This run uses the IHP SG13G2 PDK with a modified .lib file. The gates' delay, capacitance and power values were changed, so the results differ from those of the original IHP SG13G2. The other PDK files (.lef, .gds, wire RC) are unchanged.

## src/rtl/sat_pkg.sv

```systemverilog
// Shared encodings for the clause array: base-cell value codes and the
// clause status state machine encoding.
package sat_pkg;

  localparam logic [1:0] VAL_FREE = 2'b00;
  localparam logic [1:0] VAL_CONF = 2'b11;

  typedef enum logic [2:0] {
    ST_IDLE     = 3'd0,
    ST_OPEN     = 3'd1,
    ST_UNIT     = 3'd2,
    ST_SAT      = 3'd3,
    ST_CONFLICT = 3'd4
  } clause_state_t;

  // Saturating increment of the 2-bit free count: 00 -> 01 -> 11 -> 11.
  function automatic logic [1:0] sat_inc(input logic [1:0] cnt);
    return (cnt == 2'b00) ? 2'b01 : 2'b11;
  endfunction

endpackage

```

## src/rtl/clause_lit_slot.sv

```systemverilog
// One literal slot of a clause cell: stored literal, implied flag and the
// decision level at which this cell implied the slot's variable.
module clause_lit_slot
  import sat_pkg::*;
#(
  parameter int LVL_W = 8
) (
  input  logic             clk,
  input  logic             rst,
  input  logic             wr,
  input  logic [1:0]       lit_wr,
  input  logic             bkt,
  input  logic [LVL_W-1:0] bkt_lvl,
  input  logic [LVL_W-1:0] cur_lvl,
  input  logic [1:0]       val,
  input  logic             imp_act,
  input  logic             cc_act,
  output logic [1:0]       lit,
  output logic             part,
  output logic             free,
  output logic             sat,
  output logic             conf_own,
  output logic [2:0]       drv
);

  logic [1:0]       lit_q;
  logic             imp_q;
  logic [LVL_W-1:0] lvl_q;
  logic             cap;
  logic             imp_keep;

  assign lit  = lit_q;
  assign part = (lit_q != 2'b00);
  assign free = (val == VAL_FREE);
  assign sat  = part && (val == lit_q);

  // imp_act is only raised when the clause has exactly one free slot, so at
  // most one slot captures in any cycle.
  assign cap = imp_act && part && free;

  // The flag as it will stand after this cycle's backtrack, so a backtrack
  // cycle re-evaluates the clause with the undone implication already gone.
  assign imp_keep = imp_q && !(bkt && (lvl_q > bkt_lvl));
  assign conf_own = imp_keep && part && ((val == VAL_CONF) || (val == ~lit_q));

  // Implication wins over conflict marking; non-participating slots stay quiet.
  always_comb begin
    drv = 3'b000;
    if (cap)
      drv = {lit_q, 1'b1};
    else if (cc_act && part)
      drv = {VAL_CONF, 1'b0};
  end

  // Literal store, implied flag and level: load > backtrack > capture.
  always_ff @(posedge clk or negedge rst) begin
    if (!rst) begin
      lit_q <= 2'b00;
      imp_q <= 1'b0;
      lvl_q <= '0;
    end else if (wr) begin
      lit_q <= lit_wr;
      imp_q <= 1'b0;
      lvl_q <= '0;
    end else if (bkt) begin
      if (imp_q && (lvl_q > bkt_lvl))
        imp_q <= 1'b0;
    end else if (cap) begin
      imp_q <= 1'b1;
      lvl_q <= cur_lvl;
    end
  end

endmodule

```

## src/rtl/clause_cell_n.sv

```systemverilog
// Clause cell: NUM_LIT literal slots, free-literal count, registered
// SAT/UNIT/CONFLICT status and implication / conflict-mark drive.
// Build option CLAUSE_CONFLICT_LATCH_EN: when defined, CONFLICT holds until
// a literal load or a backtrack; otherwise it is re-evaluated every cycle.
module clause_cell_n
  import sat_pkg::*;
#(
  parameter int NUM_LIT = 8,
  parameter int LVL_W   = 8
) (
  input  logic                 clk,
  input  logic                 rst,
  input  logic [3*NUM_LIT-1:0] var_value_i,
  output logic [3*NUM_LIT-1:0] var_value_o,
  input  logic                 wr_i,
  input  logic [2*NUM_LIT-1:0] lit_i,
  output logic [2*NUM_LIT-1:0] lit_o,
  input  logic [LVL_W-1:0]     cur_lvl_i,
  input  logic                 bkt_i,
  input  logic [LVL_W-1:0]     bkt_lvl_i,
  input  logic                 imp_drv_i,
  input  logic                 cclause_drv_i,
  output logic [1:0]           freelitcnt_o,
  output logic                 clausesat_o,
  output logic                 unit_o,
  output logic                 cclause_o
);

  clause_state_t state_q;
  clause_state_t state_nxt;
  clause_state_t state_eval;

  logic [NUM_LIT-1:0] part;
  logic [NUM_LIT-1:0] free;
  logic [NUM_LIT-1:0] sat;
  logic [NUM_LIT-1:0] conf_own;
  logic [NUM_LIT-1:0] imp_in;
  logic               imp_act;
  logic               cc_act;
  logic               unused_imp_in;

  // The incoming imp bits belong to other clauses' bookkeeping, not ours.
  assign unused_imp_in = ^imp_in;

  // Load and backtrack cycles suppress the drive so nothing is left
  // implied without a matching flag.
  assign imp_act = (state_q == ST_UNIT) && imp_drv_i && (freelitcnt_o == 2'b01)
                   && !wr_i && !bkt_i;
  assign cc_act  = cclause_drv_i && !imp_act;

  for (genvar i = 0; i < NUM_LIT; i++) begin : g_slot
    assign imp_in[i] = var_value_i[3*i];

    clause_lit_slot #(.LVL_W(LVL_W)) u_slot (
      .clk      (clk),
      .rst      (rst),
      .wr       (wr_i),
      .lit_wr   (lit_i[2*i +: 2]),
      .bkt      (bkt_i),
      .bkt_lvl  (bkt_lvl_i),
      .cur_lvl  (cur_lvl_i),
      .val      (var_value_i[3*i+1 +: 2]),
      .imp_act  (imp_act),
      .cc_act   (cc_act),
      .lit      (lit_o[2*i +: 2]),
      .part     (part[i]),
      .free     (free[i]),
      .sat      (sat[i]),
      .conf_own (conf_own[i]),
      .drv      (var_value_o[3*i +: 3])
    );
  end

  // Saturating count of participating free slots.
  always_comb begin
    freelitcnt_o = 2'b00;
    for (int i = 0; i < NUM_LIT; i++)
      if (part[i] && free[i])
        freelitcnt_o = sat_inc(freelitcnt_o);
  end

  // Clause status from the current slot values, then load/latch overrides.
  always_comb begin
    state_eval = ST_OPEN;
    if (part == '0)
      state_eval = ST_IDLE;
    else if (sat != '0)
      state_eval = ST_SAT;
    else if ((freelitcnt_o == 2'b00) && (conf_own != '0))
      state_eval = ST_CONFLICT;
    else if (freelitcnt_o == 2'b01)
      state_eval = ST_UNIT;

    state_nxt = state_eval;
    if (wr_i)
      state_nxt = ST_IDLE;
`ifdef CLAUSE_CONFLICT_LATCH_EN
    else if ((state_q == ST_CONFLICT) && !bkt_i)
      state_nxt = ST_CONFLICT;
`endif
  end

  // State register with registered status flags.
  always_ff @(posedge clk or negedge rst) begin
    if (!rst) begin
      state_q     <= ST_IDLE;
      clausesat_o <= 1'b0;
      unit_o      <= 1'b0;
      cclause_o   <= 1'b0;
    end else begin
      state_q     <= state_nxt;
      clausesat_o <= (state_nxt == ST_SAT);
      unit_o      <= (state_nxt == ST_UNIT);
      cclause_o   <= (state_nxt == ST_CONFLICT);
    end
  end

endmodule

```

## config.mk

```make
export PLATFORM = ihp-sg13g2
export DESIGN_NAME = clause_cell_n
export DESIGN_NICKNAME = d
export VERILOG_FILES = /design/src/rtl/sat_pkg.sv /design/src/rtl/clause_lit_slot.sv /design/src/rtl/clause_cell_n.sv
export SDC_FILE = /design/constraint.sdc
export NUM_CORES = 1
export LEC_CHECK = 0
export ABC_AREA = 1
export BUFFER_PORTS_ARGS = -buffer_cell sg13g2_buf_2
export CAP_MARGIN = 20
export CORE_MARGIN = 20
export CORE_UTILIZATION = 30
export DETAILED_ROUTE_END_ITERATION = 8
export HOLD_SLACK_MARGIN = 0.15
export LIB_FILES = /design/modified/sg13g2_stdcell_typ_1p20V_25C.lib
export PLACE_DENSITY_LB_ADDON = 0.15
export SLEW_MARGIN = 0
export SYNTH_ARGS = -nofsm -noshare
export SYNTH_HDL_FRONTEND = slang
export SYNTH_HIERARCHICAL = 1
export SYNTH_SLANG_ARGS = --single-unit
```

## constraint.sdc

```tcl
create_clock -name clk -period 2.8 [get_ports clk]
set_input_delay 0.28 -clock clk [delete_from_list [all_inputs] [get_ports clk]]
set_output_delay 0.28 -clock clk [all_outputs]
set_load 0.01 [all_outputs]
```

## ihp-sg13g2_excerpts/config.mk

```make
# Excerpt of ihp-sg13g2/config.mk
# The design's config.mk overrides what is set with ?=.
export DONT_USE_CELLS += \
sg13g2_lgcp_1 \
sg13g2_sighold \
sg13g2_slgcp_1 \
sg13g2_dfrbp_2
export CORE_MARGIN ?= 17.5
export PLACE_DENSITY ?= 0.65
export MIN_ROUTING_LAYER    ?= Metal2
export MAX_ROUTING_LAYER    ?= Metal5
```

## ihp-sg13g2_excerpts/tech.lef

```lef
# Excerpt of ihp-sg13g2/lef/sg13g2_tech.lef
LAYER Metal1
  TYPE ROUTING ;
  DIRECTION HORIZONTAL ;
  PITCH 0.42 ;
  WIDTH 0.16 ;
END Metal1
LAYER Metal2
  TYPE ROUTING ;
  DIRECTION VERTICAL ;
  PITCH 0.48 ;
  WIDTH 0.20 ;
END Metal2
LAYER Metal3
  TYPE ROUTING ;
  DIRECTION HORIZONTAL ;
  PITCH 0.42 ;
  WIDTH 0.20 ;
END Metal3
LAYER Metal4
  TYPE ROUTING ;
  DIRECTION VERTICAL ;
  PITCH 0.48 ;
  WIDTH 0.20 ;
END Metal4
LAYER Metal5
  TYPE ROUTING ;
  DIRECTION HORIZONTAL ;
  PITCH 0.42 ;
  WIDTH 0.20 ;
END Metal5
# Excerpt of ihp-sg13g2/lef/sg13g2_stdcell.lef
SITE CoreSite
  CLASS CORE ;
  SIZE 0.48 BY 3.78 ;
END CoreSite
```

## ihp-sg13g2_excerpts/setRC.tcl

```tcl
# Excerpt of ihp-sg13g2/setRC.tcl
# kohm/um and pF/um, for estimates until the routed wires are extracted.
set_layer_rc -layer Metal2 -resistance 2.53519E-03 -capacitance 1.69121E-04
set_layer_rc -layer Metal3 -resistance 1.54329E-03 -capacitance 1.82832E-04
set_layer_rc -layer Metal4 -resistance 6.31424E-04 -capacitance 1.66454E-04
set_layer_rc -layer Metal5 -resistance 6.84051E-04 -capacitance 8.57431E-05
set_wire_rc -signal -resistance 2.07259E-03 -capacitance 1.73072E-04
set_wire_rc -clock -resistance 2.48603E-03 -capacitance 1.44812E-04
```

## ihp-sg13g2_excerpts/modified/cells.lib

```liberty
/* modified .lib (not the original values) */
/* Excerpt of the modified library that the flow read. It holds, for a selection of cell families,
   the type with the most total area after synthesis of run 1. It also covers part of the worst
   setup path after synthesis of run 1. Delay tables are given for some arcs of that path, cut to
   the rows and columns near its slews and loads. Of an arc's conditions, only those that set its
   delay on the path are kept. The other tables are samples, cut to their first index points.
   Everything else is left out. */
/* /design/modified/sg13g2_stdcell_typ_1p20V_25C.lib (modified) */
library (sg13g2_stdcell_typ_1p20V_25C) {
  delay_model : table_lookup;
  capacitive_load_unit (1,pf);
  leakage_power_unit : "1pW";
  time_unit : "1ns";
  voltage_unit : "1V";
  nom_voltage : 1.2;
  power_lut_template (POWER_7x7ds1) {
    variable_1 : input_transition_time;
    variable_2 : total_output_net_capacitance;
  }
  lu_table_template (TIMING_DELAY_7x7ds1) {
    variable_1 : input_net_transition;
    variable_2 : total_output_net_capacitance;
  }
  power_lut_template (passive_POWER_7x1ds1) {
    variable_1 : input_transition_time;
  }
  cell (sg13g2_a21oi_1) {
    area : 9.072;
    cell_leakage_power : 77.8444;
    pin (Y) {
      direction : "output";
      function : "!((A1*A2)+B1)";
      timing () {
        related_pin : "A1";
        timing_sense : negative_unate;
        timing_type : combinational;
        cell_rise (TIMING_DELAY_7x7ds1) {
          index_1 ("0.0186, 0.0966");
          index_2 ("0.001, 0.0234");
          values ( \
            "0.0567613, 0.216231", \
            "0.0879038, 0.255506" \
          );
        }
      }
    }
    pin (A1) {
      direction : "input";
      capacitance : 0.00382768;
    }
    pin (A2) {
      direction : "input";
      capacitance : 0.00387285;
    }
    pin (B1) {
      direction : "input";
      capacitance : 0.00365543;
    }
  }
  cell (sg13g2_and2_1) {
    area : 9.072;
    cell_leakage_power : 77.0616;
    pin (X) {
      direction : "output";
      function : "(A*B)";
      timing () {
        related_pin : "A";
        timing_sense : positive_unate;
        timing_type : combinational;
        cell_rise (TIMING_DELAY_7x7ds1) {
          index_1 ("0.0186, 0.0966, 0.174");
          index_2 ("0.039, 0.0648");
          values ( \
            "0.193088, 0.270447", \
            "0.228822, 0.306351", \
            "0.252772, 0.330309" \
          );
        }
      }
    }
    pin (A) {
      direction : "input";
      capacitance : 0.00274596;
    }
    pin (B) {
      direction : "input";
      capacitance : 0.00273901;
    }
  }
  cell (sg13g2_buf_1) {
    area : 7.2576;
    cell_leakage_power : 97.079;
    pin (X) {
      direction : "output";
      function : "A";
      timing () {
        related_pin : "A";
        timing_sense : positive_unate;
        timing_type : combinational;
        cell_rise (TIMING_DELAY_7x7ds1) {
          index_1 ("0.0186, 0.0966, 0.174");
          index_2 ("0.001, 0.0234, 0.039");
          values ( \
            "0.0864796, 0.200648, 0.27647", \
            "0.144375, 0.259657, 0.335602", \
            "0.180591, 0.297155, 0.372957" \
          );
        }
      }
    }
    pin (A) {
      direction : "input";
      capacitance : 0.00251236;
    }
  }
  cell (sg13g2_dfrbpq_1) {
    area : 48.9888;
    cell_leakage_power : 316.52;
    pin (Q) {
      direction : "output";
      function : "IQ";
      timing () {
        related_pin : "CLK";
        timing_sense : non_unate;
        timing_type : rising_edge;
        cell_fall (TIMING_DELAY_7x7ds1) {
          index_1 ("0.0186, 0.0966");
          index_2 ("0.001, 0.0234");
          values ( \
            "0.229885, 0.311586", \
            "0.285922, 0.367811" \
          );
        }
      }
    }
    pin (CLK) {
      direction : "input";
      capacitance : 0.00268659;
      internal_power () {
        rise_power (passive_POWER_7x1ds1) {
          index_1 ("0.0186, 0.0966, 0.174");
          values ( \
            "0.0113782, 0.0109803, 0.0110075" \
          );
        }
      }
    }
    pin (D) {
      direction : "input";
      capacitance : 0.00137703;
    }
    pin (RESET_B) {
      direction : "input";
      capacitance : 0.00493406;
    }
    ff (IQ,IQN) {
      clear : "RESET_B'";
      clocked_on : "CLK";
      next_state : "D";
    }
  }
  cell (sg13g2_inv_1) {
    area : 5.4432;
    cell_leakage_power : 50.4026;
    pin (Y) {
      direction : "output";
      function : "!(A)";
    }
    pin (A) {
      direction : "input";
      capacitance : 0.0028101;
    }
  }
  cell (sg13g2_inv_2) {
    area : 7.2576;
    pin (Y) {
      direction : "output";
      function : "!(A)";
      timing () {
        related_pin : "A";
        timing_sense : negative_unate;
        timing_type : combinational;
        cell_rise (TIMING_DELAY_7x7ds1) {
          index_1 ("0.0966, 0.174, 0.3294, 0.6408");
          index_2 ("0.001, 0.0468");
          values ( \
            "0.0626141, 0.235692", \
            "0.0768673, 0.297795", \
            "0.0938822, 0.394482", \
            "0.11302, 0.533928" \
          );
        }
      }
    }
    pin (A) {
      direction : "input";
      capacitance : 0.00556138;
    }
  }
  cell (sg13g2_nand2_1) {
    area : 7.2576;
    cell_leakage_power : 95.8698;
    pin (Y) {
      direction : "output";
      function : "!(A*B)";
      internal_power () {
        related_pin : "B";
        rise_power (POWER_7x7ds1) {
          index_1 ("0.0186, 0.0966");
          index_2 ("0.001, 0.0234");
          values ( \
            "0.00224424, 0.00241398", \
            "0.00206872, 0.00225736" \
          );
        }
      }
    }
    pin (A) {
      direction : "input";
      capacitance : 0.00352083;
    }
    pin (B) {
      direction : "input";
      capacitance : 0.00363331;
    }
  }
  cell (sg13g2_nand3_1) {
    area : 9.072;
    pin (Y) {
      direction : "output";
      function : "!(A*B*C)";
      timing () {
        related_pin : "C";
        timing_sense : negative_unate;
        timing_type : combinational;
        cell_fall (TIMING_DELAY_7x7ds1) {
          index_1 ("0.0186, 0.0966");
          index_2 ("0.001, 0.0234");
          values ( \
            "0.0714389, 0.240641", \
            "0.103616, 0.279704" \
          );
        }
      }
    }
    pin (A) {
      direction : "input";
      capacitance : 0.00351332;
    }
    pin (B) {
      direction : "input";
      capacitance : 0.00367158;
    }
    pin (C) {
      direction : "input";
      capacitance : 0.00363459;
    }
  }
  cell (sg13g2_nor2_1) {
    area : 7.2576;
    cell_leakage_power : 49.7541;
    pin (Y) {
      direction : "output";
      function : "!(A+B)";
      timing () {
        related_pin : "A";
        timing_sense : negative_unate;
        timing_type : combinational;
        cell_rise (TIMING_DELAY_7x7ds1) {
          index_1 ("0.0966, 0.174, 0.3294");
          index_2 ("0.001, 0.0234, 0.039");
          values ( \
            "0.099072, 0.3081, 0.444123", \
            "0.118487, 0.349106, 0.486863", \
            "0.142249, 0.421236, 0.568683" \
          );
        }
      }
    }
    pin (A) {
      direction : "input";
      capacitance : 0.00374004;
    }
    pin (B) {
      direction : "input";
      capacitance : 0.00359044;
    }
  }
  cell (sg13g2_o21ai_1) {
    area : 9.072;
    cell_leakage_power : 108.91;
    pin (Y) {
      direction : "output";
      function : "!((A1+A2)*B1)";
      timing () {
        related_pin : "B1";
        timing_sense : negative_unate;
        timing_type : combinational;
        when : "(!A1 * A2)";
        cell_rise (TIMING_DELAY_7x7ds1) {
          index_1 ("0.0186, 0.0966, 0.174");
          index_2 ("0.001, 0.0234");
          values ( \
            "0.0456077, 0.180722", \
            "0.0869861, 0.256225", \
            "0.108771, 0.319203" \
          );
        }
      }
      internal_power () {
        related_pin : "B1";
        rise_power (POWER_7x7ds1) {
          index_1 ("0.0186, 0.0966, 0.174");
          index_2 ("0.001, 0.0234");
          values ( \
            "0.00205411, 0.00267701", \
            "0.00186809, 0.00239073", \
            "0.00204793, 0.00221528" \
          );
        }
      }
    }
    pin (A1) {
      direction : "input";
      capacitance : 0.00313554;
    }
    pin (A2) {
      direction : "input";
      capacitance : 0.00310676;
    }
    pin (B1) {
      direction : "input";
      capacitance : 0.00298496;
    }
  }
  cell (sg13g2_xnor2_1) {
    area : 14.5152;
    cell_leakage_power : 171.395;
    pin (Y) {
      direction : "output";
      function : "!(A^B)";
      timing () {
        related_pin : "A";
        timing_sense : non_unate;
        timing_type : combinational;
        cell_rise (TIMING_DELAY_7x7ds1) {
          index_1 ("0.0186, 0.0966");
          index_2 ("0.001, 0.0234, 0.039");
          values ( \
            "0.101177, 0.346732, 0.514005", \
            "0.152404, 0.406564, 0.574515" \
          );
        }
      }
    }
    pin (A) {
      direction : "input";
      capacitance : 0.00550935;
    }
    pin (B) {
      direction : "input";
      capacitance : 0.00498654;
    }
  }
}
```

(results with the modified .lib)
* Word-level counts from Yosys, hierarchy flattened
Cells that the tools add are included.
Storage, ports and cells: register bits after elaboration 94, bits in latches 0, memory bits (writable) 0, ROM bits 0, input port bits 62, logic and storage cells 338, memories kept 0
Cells by class: add/sub/neg operators 0, multiply operators 0, div/mod/pow operators 0, magnitude comparators 8, equal/unequal tests 38, shift-type cells 0, mux-type cells 92, bitwise operators 8, reduce and logical (&&, ||, !) cells 164
Operators with widths (count):
- 8-bit two-way mux | 24
- 1-bit logical AND | 86
- 8-bit greater-than comparator | 8
- 3-bit two-way mux | 20
- 1-bit two-way mux | 33
- 2-bit equality test | 16
- 2-bit zero test | 16
- 2-bit AND reduction | 16
- 2-bit nonzero test | 16
- 2-bit two-way mux | 15
- 3-bit by 2-bit inequality test with 1-bit output, second input constant | 8
- 3-bit nonzero test | 8
- 2-bit equality test, second input constant | 8
- 2-bit inverter | 8
- 8-bit nonzero test | 2
- 1-bit zero test | 11
- 3-bit by 2-bit equality test with 1-bit output, second input constant | 3
- 8-bit zero test | 1
- 1-bit logical OR | 8
- 3-bit equality test, second input constant | 1
- 2-bit by 1-bit equality test with 1-bit output, second input constant | 1
- 2-bit inequality test, second input constant | 1

* Logic depth before layout (Yosys ltp)
Gate-level depths: netlist of run 1.
word-level depth 33, depth in mapped cells 16

* By module
Netlist of run 1, hierarchy kept.
By module, submodules not included:
- clause_lit_slot | times used 8, cells each 109, area each 1319.1 um2, seq. area each 538.9 um2
- clause_cell_n | times used 1, cells each 61, area each 756.6 um2, seq. area each 244.9 um2

* Least setup slack after synthesis of run 1
OpenSTA, ideal clock, no wires.
path type register to register, from reg g_slot[0].u_slot.lit_q[0], to reg g_slot[0].u_slot.lvl_q[0], library setup time 0.230 ns, data arrival time 2.685 ns, data required time 2.570 ns, setup slack -0.115 ns, stages on the path, launching flop included 17, path buffers 0, path through dfrbpq_1 nor2_1 inv_1 nand2_2 nand3_1 nor2b_2 nand3_1 inv_2 nand2b_2 nand2_2 and2_1 nand2_2 nor2_2 nand2_2 nor2_2 nand2_1 o21ai_1
Between the ends: cells in the longest elaborated chain, start to end 32
Ends and longest elaborated chain:
- start: declaration | line clause_lit_slot.sv:26 | logic [1:0] lit_q;
- start signal: assignment | line clause_lit_slot.sv:62 | lit_q <= lit_wr;
- 2-bit nonzero test (*) | line clause_lit_slot.sv:33 | assign part = (lit_q != 2'b00);
- via part[0] | line clause_cell_n.sv:33 | logic [NUM_LIT-1:0] part;
- 1-bit logical AND (*) | line clause_cell_n.sv:78 | if (part[i] && free[i])
- 1-bit two-way mux (*) | line clause_cell_n.sv:78
- 2-bit zero test | line sat_pkg.sv:18 | return (cnt == 2'b00) ? 2'b01 : 2'b11;
- 2-bit two-way mux | line sat_pkg.sv:18
- 2-bit two-way mux (*) | line clause_cell_n.sv:78
- 2-bit zero test | line sat_pkg.sv:18
- [... 17 more ...]
- 2-bit by 1-bit equality test with 1-bit output (*) | line clause_cell_n.sv:47 | assign imp_act = (state_q == ST_UNIT) && imp_drv_i && (freelitcnt_o == 2'b01)
- 1-bit logical AND (*) | line clause_cell_n.sv:47
- 1-bit logical AND (*) (2 in series) | line clause_cell_n.sv:48 | && !wr_i && !bkt_i;
- via imp_act | line clause_cell_n.sv:38 | logic imp_act;
- 1-bit logical AND (*) (2 in series) | line clause_lit_slot.sv:39 | assign cap = imp_act && part && free;
- via g_slot[0].u_slot.cap | line clause_lit_slot.sv:29 | logic cap;
- 2-bit nonzero test (no line) (*)
- 2-bit AND reduction (no line) (*)
- end signal: assignment | line clause_lit_slot.sv:70 | lvl_q <= cur_lvl;
- end: declaration | line clause_lit_slot.sv:28 | logic [LVL_W-1:0] lvl_q;
The timed path passes the listed nets; every way through them passes the cells marked *. A chain may end at the register's enable or synchronous reset.

* Worst setup path after layout of run 1
from reg g_slot[2].u_slot.lit_q[0], to out var_value_o[2]
Between the ends: cells in the longest elaborated chain, start to end 27, elaborated cells between the ends (all ways) 29, classes of those cells eq/ne: 1; mux: 13; reduce/logical: 15
Ends and longest elaborated chain:
- start: declaration | line clause_lit_slot.sv:26
- start signal: assignment | line clause_lit_slot.sv:62
- 2-bit nonzero test (*) | line clause_lit_slot.sv:33
- via part[2] | line clause_cell_n.sv:33
- 1-bit logical AND (*) | line clause_cell_n.sv:78
- 2-bit two-way mux (*) | line clause_cell_n.sv:78
- 2-bit zero test | line sat_pkg.sv:18
- 2-bit two-way mux | line sat_pkg.sv:18
- 2-bit two-way mux (*) | line clause_cell_n.sv:78
- 2-bit zero test | line sat_pkg.sv:18
- [... 12 more ...]
- 1-bit logical AND (*) | line clause_cell_n.sv:47
- 1-bit logical AND (*) (2 in series) | line clause_cell_n.sv:48
- via imp_act | line clause_cell_n.sv:38
- 1-bit zero test | line clause_cell_n.sv:49 | assign cc_act = cclause_drv_i && !imp_act;
- 1-bit logical AND | line clause_cell_n.sv:49
- 1-bit logical AND | line clause_lit_slot.sv:51 | else if (cc_act && part)
- 3-bit two-way mux | line clause_lit_slot.sv:51
- 3-bit two-way mux (*) | line clause_lit_slot.sv:49 | if (cap)
- end: declaration | line clause_cell_n.sv:14 | output logic [3*NUM_LIT-1:0] var_value_o,
Marks and branches as above.

* Cells and area after synthesis of run 1, for the excerpt's cell types
Cells by type:
- dfrbpq_1 | count 93, area 4556.0 um2
- nand2_1 | count 297, area 2155.5 um2
- o21ai_1 | count 97, area 880.0 um2
- inv_1 | count 117, area 636.9 um2
- nor2_1 | count 69, area 500.8 um2
- a21oi_1 | count 53, area 480.8 um2
- and2_1 | count 36, area 326.6 um2
- xnor2_1 | count 16, area 232.2 um2
- nand3_1 | count 21, area 190.5 um2
- buf_1 | count 8, area 58.1 um2
- inv_2 | count 1, area 7.3 um2
- types not in the excerpt (12) | count 125, area 1284.6 um2
- all cells | count 933, area 11309.2 um2

* Slew, load and delay along the worst setup path after synthesis of run 1
OpenSTA, ideal clock, no wires.
Launch: path type register to register, clock arrival at the launching flip-flop 0.0000 ns
Arc by arc:
- dfrbpq_1 | timing arc CLK to Q, edges rise to fall, slew at the input 0.0000 ns, output load 0.0220 pF, arc delay 0.2931 ns, arrival at the output 0.2931 ns
- nor2_1 | timing arc A to Y, edges fall to rise, slew at the input 0.1113 ns, output load 0.0099 pF, arc delay 0.1879 ns, arrival at the output 0.4810 ns
- inv_1 | timing arc A to Y, edges rise to fall, slew at the input 0.1694 ns, output load 0.0200 pF, arc delay 0.2504 ns, arrival at the output 0.7314 ns
- nand2_2 | timing arc A to Y, edges fall to rise, slew at the input 0.1798 ns, output load 0.0103 pF, arc delay 0.0899 ns, arrival at the output 0.8213 ns
- nand3_1 | timing arc C to Y, edges rise to fall, slew at the input 0.0738 ns, output load 0.0103 pF, arc delay 0.1667 ns, arrival at the output 0.9880 ns
- nor2b_2 | timing arc A to Y, edges fall to rise, slew at the input 0.1433 ns, output load 0.0074 pF, arc delay 0.1215 ns, arrival at the output 1.1095 ns
- nand3_1 | timing arc A to Y, edges rise to fall, slew at the input 0.1040 ns, output load 0.0157 pF, arc delay 0.2116 ns, arrival at the output 1.3211 ns
- inv_2 | timing arc A to Y, edges fall to rise, slew at the input 0.1978 ns, output load 0.0107 pF, arc delay 0.1289 ns, arrival at the output 1.4500 ns
- nand2b_2 | timing arc B to Y, edges rise to fall, slew at the input 0.1079 ns, output load 0.0067 pF, arc delay 0.0822 ns, arrival at the output 1.5322 ns
- nand2_2 | timing arc B to Y, edges fall to rise, slew at the input 0.0604 ns, output load 0.0166 pF, arc delay 0.0794 ns, arrival at the output 1.6116 ns
- and2_1 | timing arc A to X, edges rise to rise, slew at the input 0.0747 ns, output load 0.0581 pF, arc delay 0.2762 ns, arrival at the output 1.8877 ns
- nand2_2 | timing arc B to Y, edges rise to fall, slew at the input 0.2642 ns, output load 0.0160 pF, arc delay 0.1627 ns, arrival at the output 2.0504 ns
- nor2_2 | timing arc B to Y, edges fall to rise, slew at the input 0.1089 ns, output load 0.0095 pF, arc delay 0.1287 ns, arrival at the output 2.1791 ns
- nand2_2 | timing arc A to Y, edges rise to fall, slew at the input 0.1079 ns, output load 0.0102 pF, arc delay 0.0943 ns, arrival at the output 2.2734 ns
- nor2_2 | timing arc B to Y, edges fall to rise, slew at the input 0.0716 ns, output load 0.0323 pF, arc delay 0.2248 ns, arrival at the output 2.4982 ns
- nand2_1 | timing arc A to Y, edges rise to fall, slew at the input 0.2300 ns, output load 0.0029 pF, arc delay 0.1060 ns, arrival at the output 2.6042 ns
- o21ai_1 | timing arc B1 to Y, edges fall to rise, slew at the input 0.0801 ns, output load 0.0014 pF, arc delay 0.0809 ns, arrival at the output 2.6850 ns
End of the path: data arrival time 2.6850 ns, data required time 2.5702 ns, setup slack -0.1149 ns

(results with the modified .lib)
==> metrics.md, run 1 <==
| Metric | Value |
|---|---|
| DRT iter0 DRCs | `174` |
| Syn Inst Count | `933` |
| Most frequent cells in the layout | `nand2_1 (238), inv_1 (115), buf_2 (113), buf_1 (112), o21ai_1 (97)` |
| Post-synth top flop | `dfrbpq_1` |
| CTS tree | `built` |
| Mapped Nets | `995` |
| Flop-to-flop setup slack | `-410 ps` |
| Pins over their fanout limit | `1` |
| Vias in the first global route | `6605` |
| Syn_area_per_cell | `12.1 sq um` |
| Syn-to-layout area delta | `33.5%` |
| Wirelength per Cell | `23.2 um` |
| DRC | `0` |
| Worst slew pin tran | `426 ps` |
| Drt total wl | `28.4 mm` |
| Initial antenna violation count | `0` |
| P per Cell Area | `274 mW/mm^2` |
| DRT antenna net count | `0` |
| Setup slack after layout | `-682 ps` |
| Antenna Cells | `0` |
| Setup crit end kind | `primary output` |
| Nets | `1282` |
| Grt ovf | `0` |
| Initial Utilization | `0.309` |
| Vias | `6334` |
| Post-synthesis register bit count | `93` |
| Die width | `234 um` |
| Reg clk slew, reported paths | `60 ps` |
| Clock net sink count | `93` |
| Critical Path AT | `3200 ps` |
| Leak pwr | `918 nW` |
| Rows | `50` |
| Crit Path Class | `reg2out` |
| CTS Buf Count | `17` |
| Clk root buf | `buf_8` |
| Final period util | `1.24` |
| Worst IR Drop VDD | `18.4 mV` |
| Worst Setup Start Kind | `flop` |
| Unrepaired setup endpoints after global routing | `true` |
| H-tree levels | `4` |
| Syn. warnings | `11` |
| Fin. max-slew vios | `0` |
| Final hold vios | `0` |
| Required time worst endpoint | `2520 ps` |
| Status | `finished with violations` |
| Share of post-route cells with drive strength above 1 | `0.226` |
| Mapped Area | `0.0113 sq mm` |
| IO Count | `107` |
| Max_cap viols | `0` |
| Most common cell after layout, fill and taps aside | `nand2_1` |
| Dpl ws | `-172 ps` |
| DIE AREA | `0.0548 sq mm` |
| Total Power | `4.14 mW` |
| Fin crit period | `3480 ps` |
| Skew-Pair Late Insertion Delay | `610 ps` |
| Final worst clock skew | `9.98 ps` |
| GRT Overall Usage | `0.0697` |
| Largest net degree at the start of global routing | `17` |
| Endpoints failing setup | `97` |
| CORE AREA | `0.0367 sq mm` |
| GP Congestion | `0.507` |
| First-pass GRT wire length | `43.6 mm` |
| Max transition margin | `0.830` |
| Hold WC Path Type | `in2reg` |
| Clk buf depth | `2` |
| Failing checks | `max-fanout violations, negative setup slack` |
| Chip height | `234 um` |
| Fillers | `2416` |
| Synth cell types | `23` |
| Fmax | `0.287 GHz` |
| Critical-path maximum fanout | `8` |
| DP Wirelength | `23.0 mm` |
| Detailed Routing Iterations Pass 1 | `4` |
| N_taps | `0` |
| Sequential area share after synthesis | `0.403` |
| Vias per cell | `5.19` |
| IO buf count | `98` |
## per-stage QoR
stage	instance area (sq um)	utilization	hold slack, ps	setup TNS [ps]	cells
floorplan	11300	-	425	0	933
finish	15100	0.412	180	-32250	1221
global route	15100	0.412	178	-63540	1221
detailed placement	13400	0.367	466	-9970	1152
CTS	14900	0.408	172	-24420	1215
global placement	13400	0.367	458	-5220	1152
## power by group
part           total, mW  internal, mW  switching, mW
logic              0.509         0.253          0.257
registers           1.86          1.86        0.00791
clock network       1.76          1.32          0.443
## cells by family after synthesis
logic type	after synthesis	synth area share
AND/OR/NAND/NOR	547	0.393
buffers and inverters	126	0.0621
XOR/XNOR	16	0.0205
AO/OA/AOI/OAI	151	0.121
flip-flops	93	0.403
## cell type report
cell class	instances	area, sq um	share of cell area
Clock buffer	17	749	0.0496
Clock inverter	3	16.3	0.00108
Inverter	118	653	0.0432
Multi-Input combinational cell	714	6280	0.416
Sequential cell	93	4560	0.302
Timing Repair Buffer	276	2840	0.188
## flip-flops by register name, summed over array words and instances (netlist names)
signal and flops:
state_q 2, cclause_o 1, clausesat_o 1, g_slot.u_slot/lvl_q 64, g_slot.u_slot/lit 16, g_slot.u_slot/imp_q 8, unit_o 1
## cells in the mapped netlist, types with 6 or more instances
cell type | number | area share
nor2_2 | 24 | 0.023
nand3_1 | 21 | 0.017
nor4_1 | 6 | 0.0058
nand2b_1 | 58 | 0.047
and3_1 | 9 | 0.010
buf_1 | 8 | 0.0051
nor2_1 | 69 | 0.044
and2_1 | 36 | 0.029
nand2_2 | 20 | 0.019
xnor2_1 | 16 | 0.021
o21ai_1 | 97 | 0.078
inv_1 | 117 | 0.056
nand2_1 | 297 | 0.19
a21oi_1 | 53 | 0.043
dfrbpq_1 | 93 | 0.40
## worst paths after layout
path,cells past startpoint,startpoint,endpoint
max in group asynchronous,4,rst,g_slot[5].u_slot/lvl_q[1]
hold / removal,3,wr_i,clausesat_o
min in group asynchronous,2,rst,g_slot[2].u_slot/lvl_q[2]
setup reg to reg,20,g_slot[2].u_slot/lit[0],g_slot[0].u_slot/lvl_q[5]
setup / recovery,15,g_slot[2].u_slot/lit[0],var_value_o[2]
hold reg to reg,2,g_slot[6].u_slot/imp_q,g_slot[6].u_slot/imp_q
## what timing repair did
| action | in CTS | in global routing |
|---|---|---|
| pin swaps | 27 | 19 |
| setup buffers | 18 | 9 |
| hold buffers | 25 | 0 |
| hold endpoints to repair | 68 | 0 |
| endpoints found under the setup margin | 97 | 98 |
| cloned | 0 | 0 |
| resized for setup | 64 | 22 |
## worst max-delay path, cell delays in order (launching register included)
cell,delay (ps)
dfrbpq_1,280
nor2_1,160
inv_2,110
nand2_2,70
nand3_1,180
buf_1,200
nand2b_1,60
nand3b_1,130
nand2_2,80
nand3_1,150
nand2_2,80
and2_2,250
nand2_2,140
buf_8,170
o21ai_1,260
buf_2,280
## per-layer routing
layer / vias to the layer above / GRT usage / wire length (um)
Metal1: 3560 / - / -
Metal2: 2726 / 0.166 / 15400
Metal3: 48 / 0.118 / 12800
Metal4: 0 / 0 / 211
Metal5: - / 0 / 0
Note: power is estimated with default switching activity, not from simulation.
==> inputs of run 2 (changes only) <==
- SYNTH_HIERARCHICAL: 1 -> not set
(results with the modified .lib)
==> run 2 against run 1 <==
Net effect:
- the run still ends with max-fanout violations, negative setup slack unresolved
- clock-buffer cell count unchanged
- setup slack better by 52 ps
- maximum frequency increased by 1.5%
- critical endpoint is now var_value_o[16]
- largest power group unchanged
==> metrics.md, run 2 <==
| Metric | Value |
|---|---|
| Max FFs per register | `64 (unchanged)` |
| Syn Inst Count | `853 (was 933)` |
| Fin Hold WS | `231 ps (was 180 ps)` |
| N_taps | `0 (unchanged)` |
| Worst-path cell chain | `nor2_2, inv_4, nand2_2, nand3b_1, nor2_2, nand2_2, a21oi_2, nand3_1, nand2_2, nand2_2, nor2b_2, buf_8, nand2_2, inv_8, nand2_2, nand2_2, buf_2 (was nor2_1, inv_2, nand2_2, nand3_1, buf_1, nand2b_1, nand3b_1, nand2_2, nand3_1, nand2_2, and2_2, nand2_2, buf_8, o21ai_1, buf_2)` |
| Mapped Area | `0.0116 sq mm (was 0.0113 sq mm)` |
| Crit Path Class | `reg2out (unchanged)` |
| Drt total wl | `28.7 mm (was 28.4 mm)` |
| Unrepaired setup endpoints after global routing | `true (unchanged)` |
| Final Instance Count excl. Fillers | `1072 (was 1221)` |
| Number of placed instances, taps included | `1011 (was 1152)` |
| Reg clk slew, reported paths | `60 ps (about the same)` |
| Failing checks | `max-fanout violations, negative setup slack (unchanged)` |
| Setup slack after layout | `-630 ps (was -682 ps)` |
| CTS Buf Count | `17 (unchanged)` |
| Syn. warnings | `1 (was 11)` |
| Fin crit period | `3430 ps (was 3480 ps)` |
| Clk buf depth | `2 (unchanged)` |
| P per Cell Area | `285 mW/mm^2 (was 274 mW/mm^2)` |
| IO Count | `107 (unchanged)` |
| DP Wirelength | `22.6 mm (was 23.0 mm)` |
| Syn_area_per_cell | `13.7 sq um (was 12.1 sq um)` |
| Antenna Cells | `0 (unchanged)` |
| Wirelength per Cell | `26.7 um (was 23.2 um)` |
| First-pass GRT wire length | `43.4 mm (was 43.6 mm)` |
| Hold WC Path Type | `in2reg (unchanged)` |
| Status | `finished with violations (unchanged)` |
| Synth cell types | `32 (was 23)` |
| Die width | `237 um (was 234 um)` |
| Sequential area share after synthesis | `0.391 (was 0.403)` |
| IO buf count | `98 (unchanged)` |
| Final period util | `1.22 (was 1.24)` |
| Worst IR Drop VDD | `10.7 mV (was 18.4 mV)` |
| CP max stage cell | `dfrbpq_2 (was dfrbpq_1)` |
| Share of post-route cells with drive strength above 1 | `0.267 (was 0.226)` |
| Top post-synthesis cells by count | `nand2_1 (221), dfrbpq_1 (93), nand2_2 (92), nand3_1 (83), inv_1 (73) (was nand2_1 (297), inv_1 (117), o21ai_1 (97), dfrbpq_1 (93), nor2_1 (69))` |
| Final hold vios | `0 (unchanged)` |
| GP Congestion | `0.563 (was 0.507)` |
| Top-count cell post-synth | `nand2_1 (unchanged)` |
| H-tree levels | `4 (unchanged)` |
| Grt ovf | `0 (unchanged)` |
| Leak pwr | `1000 nW (was 918 nW)` |
| Post-synth top flop | `dfrbpq_1 (unchanged)` |
| Register bank with the most flops | `g_slot.u_slot.lvl_q (was g_slot.u_slot/lvl_q)` |
| Required time worst endpoint | `2520 ps (about the same)` |
| Top-area cell type share of the netlist area | `0.391 (was 0.403)` |
| Most used cell, CP | `nand2_2 (unchanged)` |
| Critical-path maximum fanout | `5 (was 8)` |
| Largest net degree at the start of global routing | `17 (unchanged)` |
| Clock net sink count | `93 (unchanged)` |
| Vias per cell | `5.51 (was 5.19)` |
| Most common cell after layout, fill and taps aside | `nand2_1 (unchanged)` |
| Clk root buf | `buf_8 (unchanged)` |
| Endpoints failing setup | `90 (was 97)` |
| DRC | `0 (unchanged)` |
| Mapped Nets | `915 (was 995)` |
| Most frequent cells in the layout | `nand2_1 (207), nand2_2 (106), buf_2 (103), dfrbpq_1 (91), buf_1 (87) (was nand2_1 (238), inv_1 (115), buf_2 (113), buf_1 (112), o21ai_1 (97))` |
| Chip height | `237 um (was 234 um)` |
| Max transition margin | `0.792 (was 0.830)` |
| GRT Overall Usage | `0.0691 (was 0.0697)` |
| CORE AREA | `0.0379 sq mm (was 0.0367 sq mm)` |
| DRT iter0 DRCs | `252 (was 174)` |
| CTS tree | `built (unchanged)` |
| Nets | `1133 (was 1282)` |
| Rows | `51 (was 50)` |
| Max incr delay on CP | `300 ps (was 280 ps)` |
| DIE AREA | `0.0562 sq mm (was 0.0548 sq mm)` |
| Total Power | `4.10 mW (was 4.14 mW)` |
| DRT antenna net count | `0 (unchanged)` |
| Detailed Routing Iterations Pass 1 | `4 (unchanged)` |
| Worst slew pin tran | `521 ps (was 426 ps)` |
| Skew-Pair Late Insertion Delay | `600 ps (was 610 ps)` |
| Pins over their fanout limit | `1 (unchanged)` |
| Setup crit end kind | `primary output (unchanged)` |
| Max_cap viols | `0 (unchanged)` |
| Largest area contributor in the netlist | `dfrbpq_1 (unchanged)` |
| Initial Utilization | `0.307 (was 0.309)` |
| Largest cells by area after synthesis | `dfrbpq_1 (39%), nand2_1 (14%), nand2_2 (8.6%) (was dfrbpq_1 (40%), nand2_1 (19%), o21ai_1 (7.8%))` |
| Worst Setup Start Kind | `flop (unchanged)` |
| Fin. max-slew vios | `0 (unchanged)` |
| Fmax | `0.292 GHz (was 0.287 GHz)` |
| Syn-to-layout area delta | `23.8% (was 33.5%)` |
| Vias in the first global route | `6359 (was 6605)` |
| Initial antenna violation count | `0 (unchanged)` |
| Vias | `5911 (was 6334)` |
| Post-synthesis register bit count | `93 (unchanged)` |
| Final worst clock skew | `5.69 ps (was 9.98 ps)` |
| Critical Path AT | `3150 ps (was 3200 ps)` |
## run 2: cell count changes in the layout (fill, tap and decap cells not counted), moves of 25 or more
cell,previous run,this run
a22oi_1,0,28
buf_1,112,87
inv_1,115,74
nand2_1,238,207
nand2_2,79,106
nand2b_1,58,26
nand3_1,21,83
nor2_1,67,36
o21ai_1,97,10
## run 2: final cells by class
type | instances | area, sq um
timing repair buffer | 244 | 2720
multi-input combinational | 629 | 5770
inverter | 86 | 590
clock inverter | 3 | 16.3
fill | 2483 | 23500
clock buffer | 17 | 749
sequential | 93 | 4560
## run 2: routing by layer
layer / GRT usage / wire length, um / up-vias
Metal1: - / - / 3219
Metal3: 0.121 / 13800 / 56
Metal2: 0.159 / 14500 / 2636
Metal4: 0 / 374 / 0
Metal5: 0 / 0 / -
## run 2: what timing repair did
action,CTS,global route
endpoints found under the setup margin,75,96
pin swaps,11,4
setup buffers,28,13
hold buffers,20,0
resized for setup,51,31
hold endpoints to repair,18,0
## run 2: report_power, final
part	total [mW]	switching (mW)	internal, mW
sequential	1.88	0.00986	1.87
clock	1.74	0.421	1.32
combinational	0.486	0.254	0.232
total	4.10	0.685	3.42
## run 2: logic make-up after synthesis
| kind of cell | after synthesis | share of synthesized area |
|---|---|---|
| multiplexers | 12 | 0.0187 |
| buffers and inverters | 131 | 0.117 |
| AO/OA/AOI/OAI | 75 | 0.0641 |
| XOR/XNOR | 16 | 0.0199 |
| flip-flops | 93 | 0.391 |
| AND/OR/NAND/NOR | 526 | 0.389 |
## run 2: stage by stage
| stage | area, sq um | util | setup slack, ps | setup TNS (ps) |
|---|---|---|---|---|
| floorplan | 11600 | - | 41.1 | 0 |
| global placement | 12700 | 0.335 | -59.2 | -1350 |
| detailed placement | 12700 | 0.335 | -72.7 | -1510 |
| CTS | 14300 | 0.376 | -658 | -20690 |
| global route | 14400 | 0.380 | -884 | -38010 |
| finish | 14400 | 0.380 | -630 | -18490 |
## run 2: final timing paths
| check | end | cells past startpoint | slack [ps] | from |
|---|---|---|---|---|
| max | var_value_o[16] | 17 | -630 | g_slot[0].u_slot.lit[0] |
| min | g_slot[2].u_slot.lvl_q[7] | 4 | 230 | cur_lvl_i[7] |
| max reg2reg | g_slot[2].u_slot.lvl_q[1] | 18 | -140 | g_slot[0].u_slot.lit[0] |
| min reg2reg | g_slot[6].u_slot.lvl_q[0] | 2 | 450 | g_slot[6].u_slot.lvl_q[0] |
| max in group asynchronous | g_slot[4].u_slot.lvl_q[1] | 4 | 1060 | rst |
| min in group asynchronous | g_slot[0].u_slot.lit[0] | 2 | 740 | rst |
## run 2: critical path: cells and delay by family (launching register included)
family	cells	cell delay (ps)
compound gates	1	90
buf+inv	4	640
flops	1	300
simple gates	12	1510
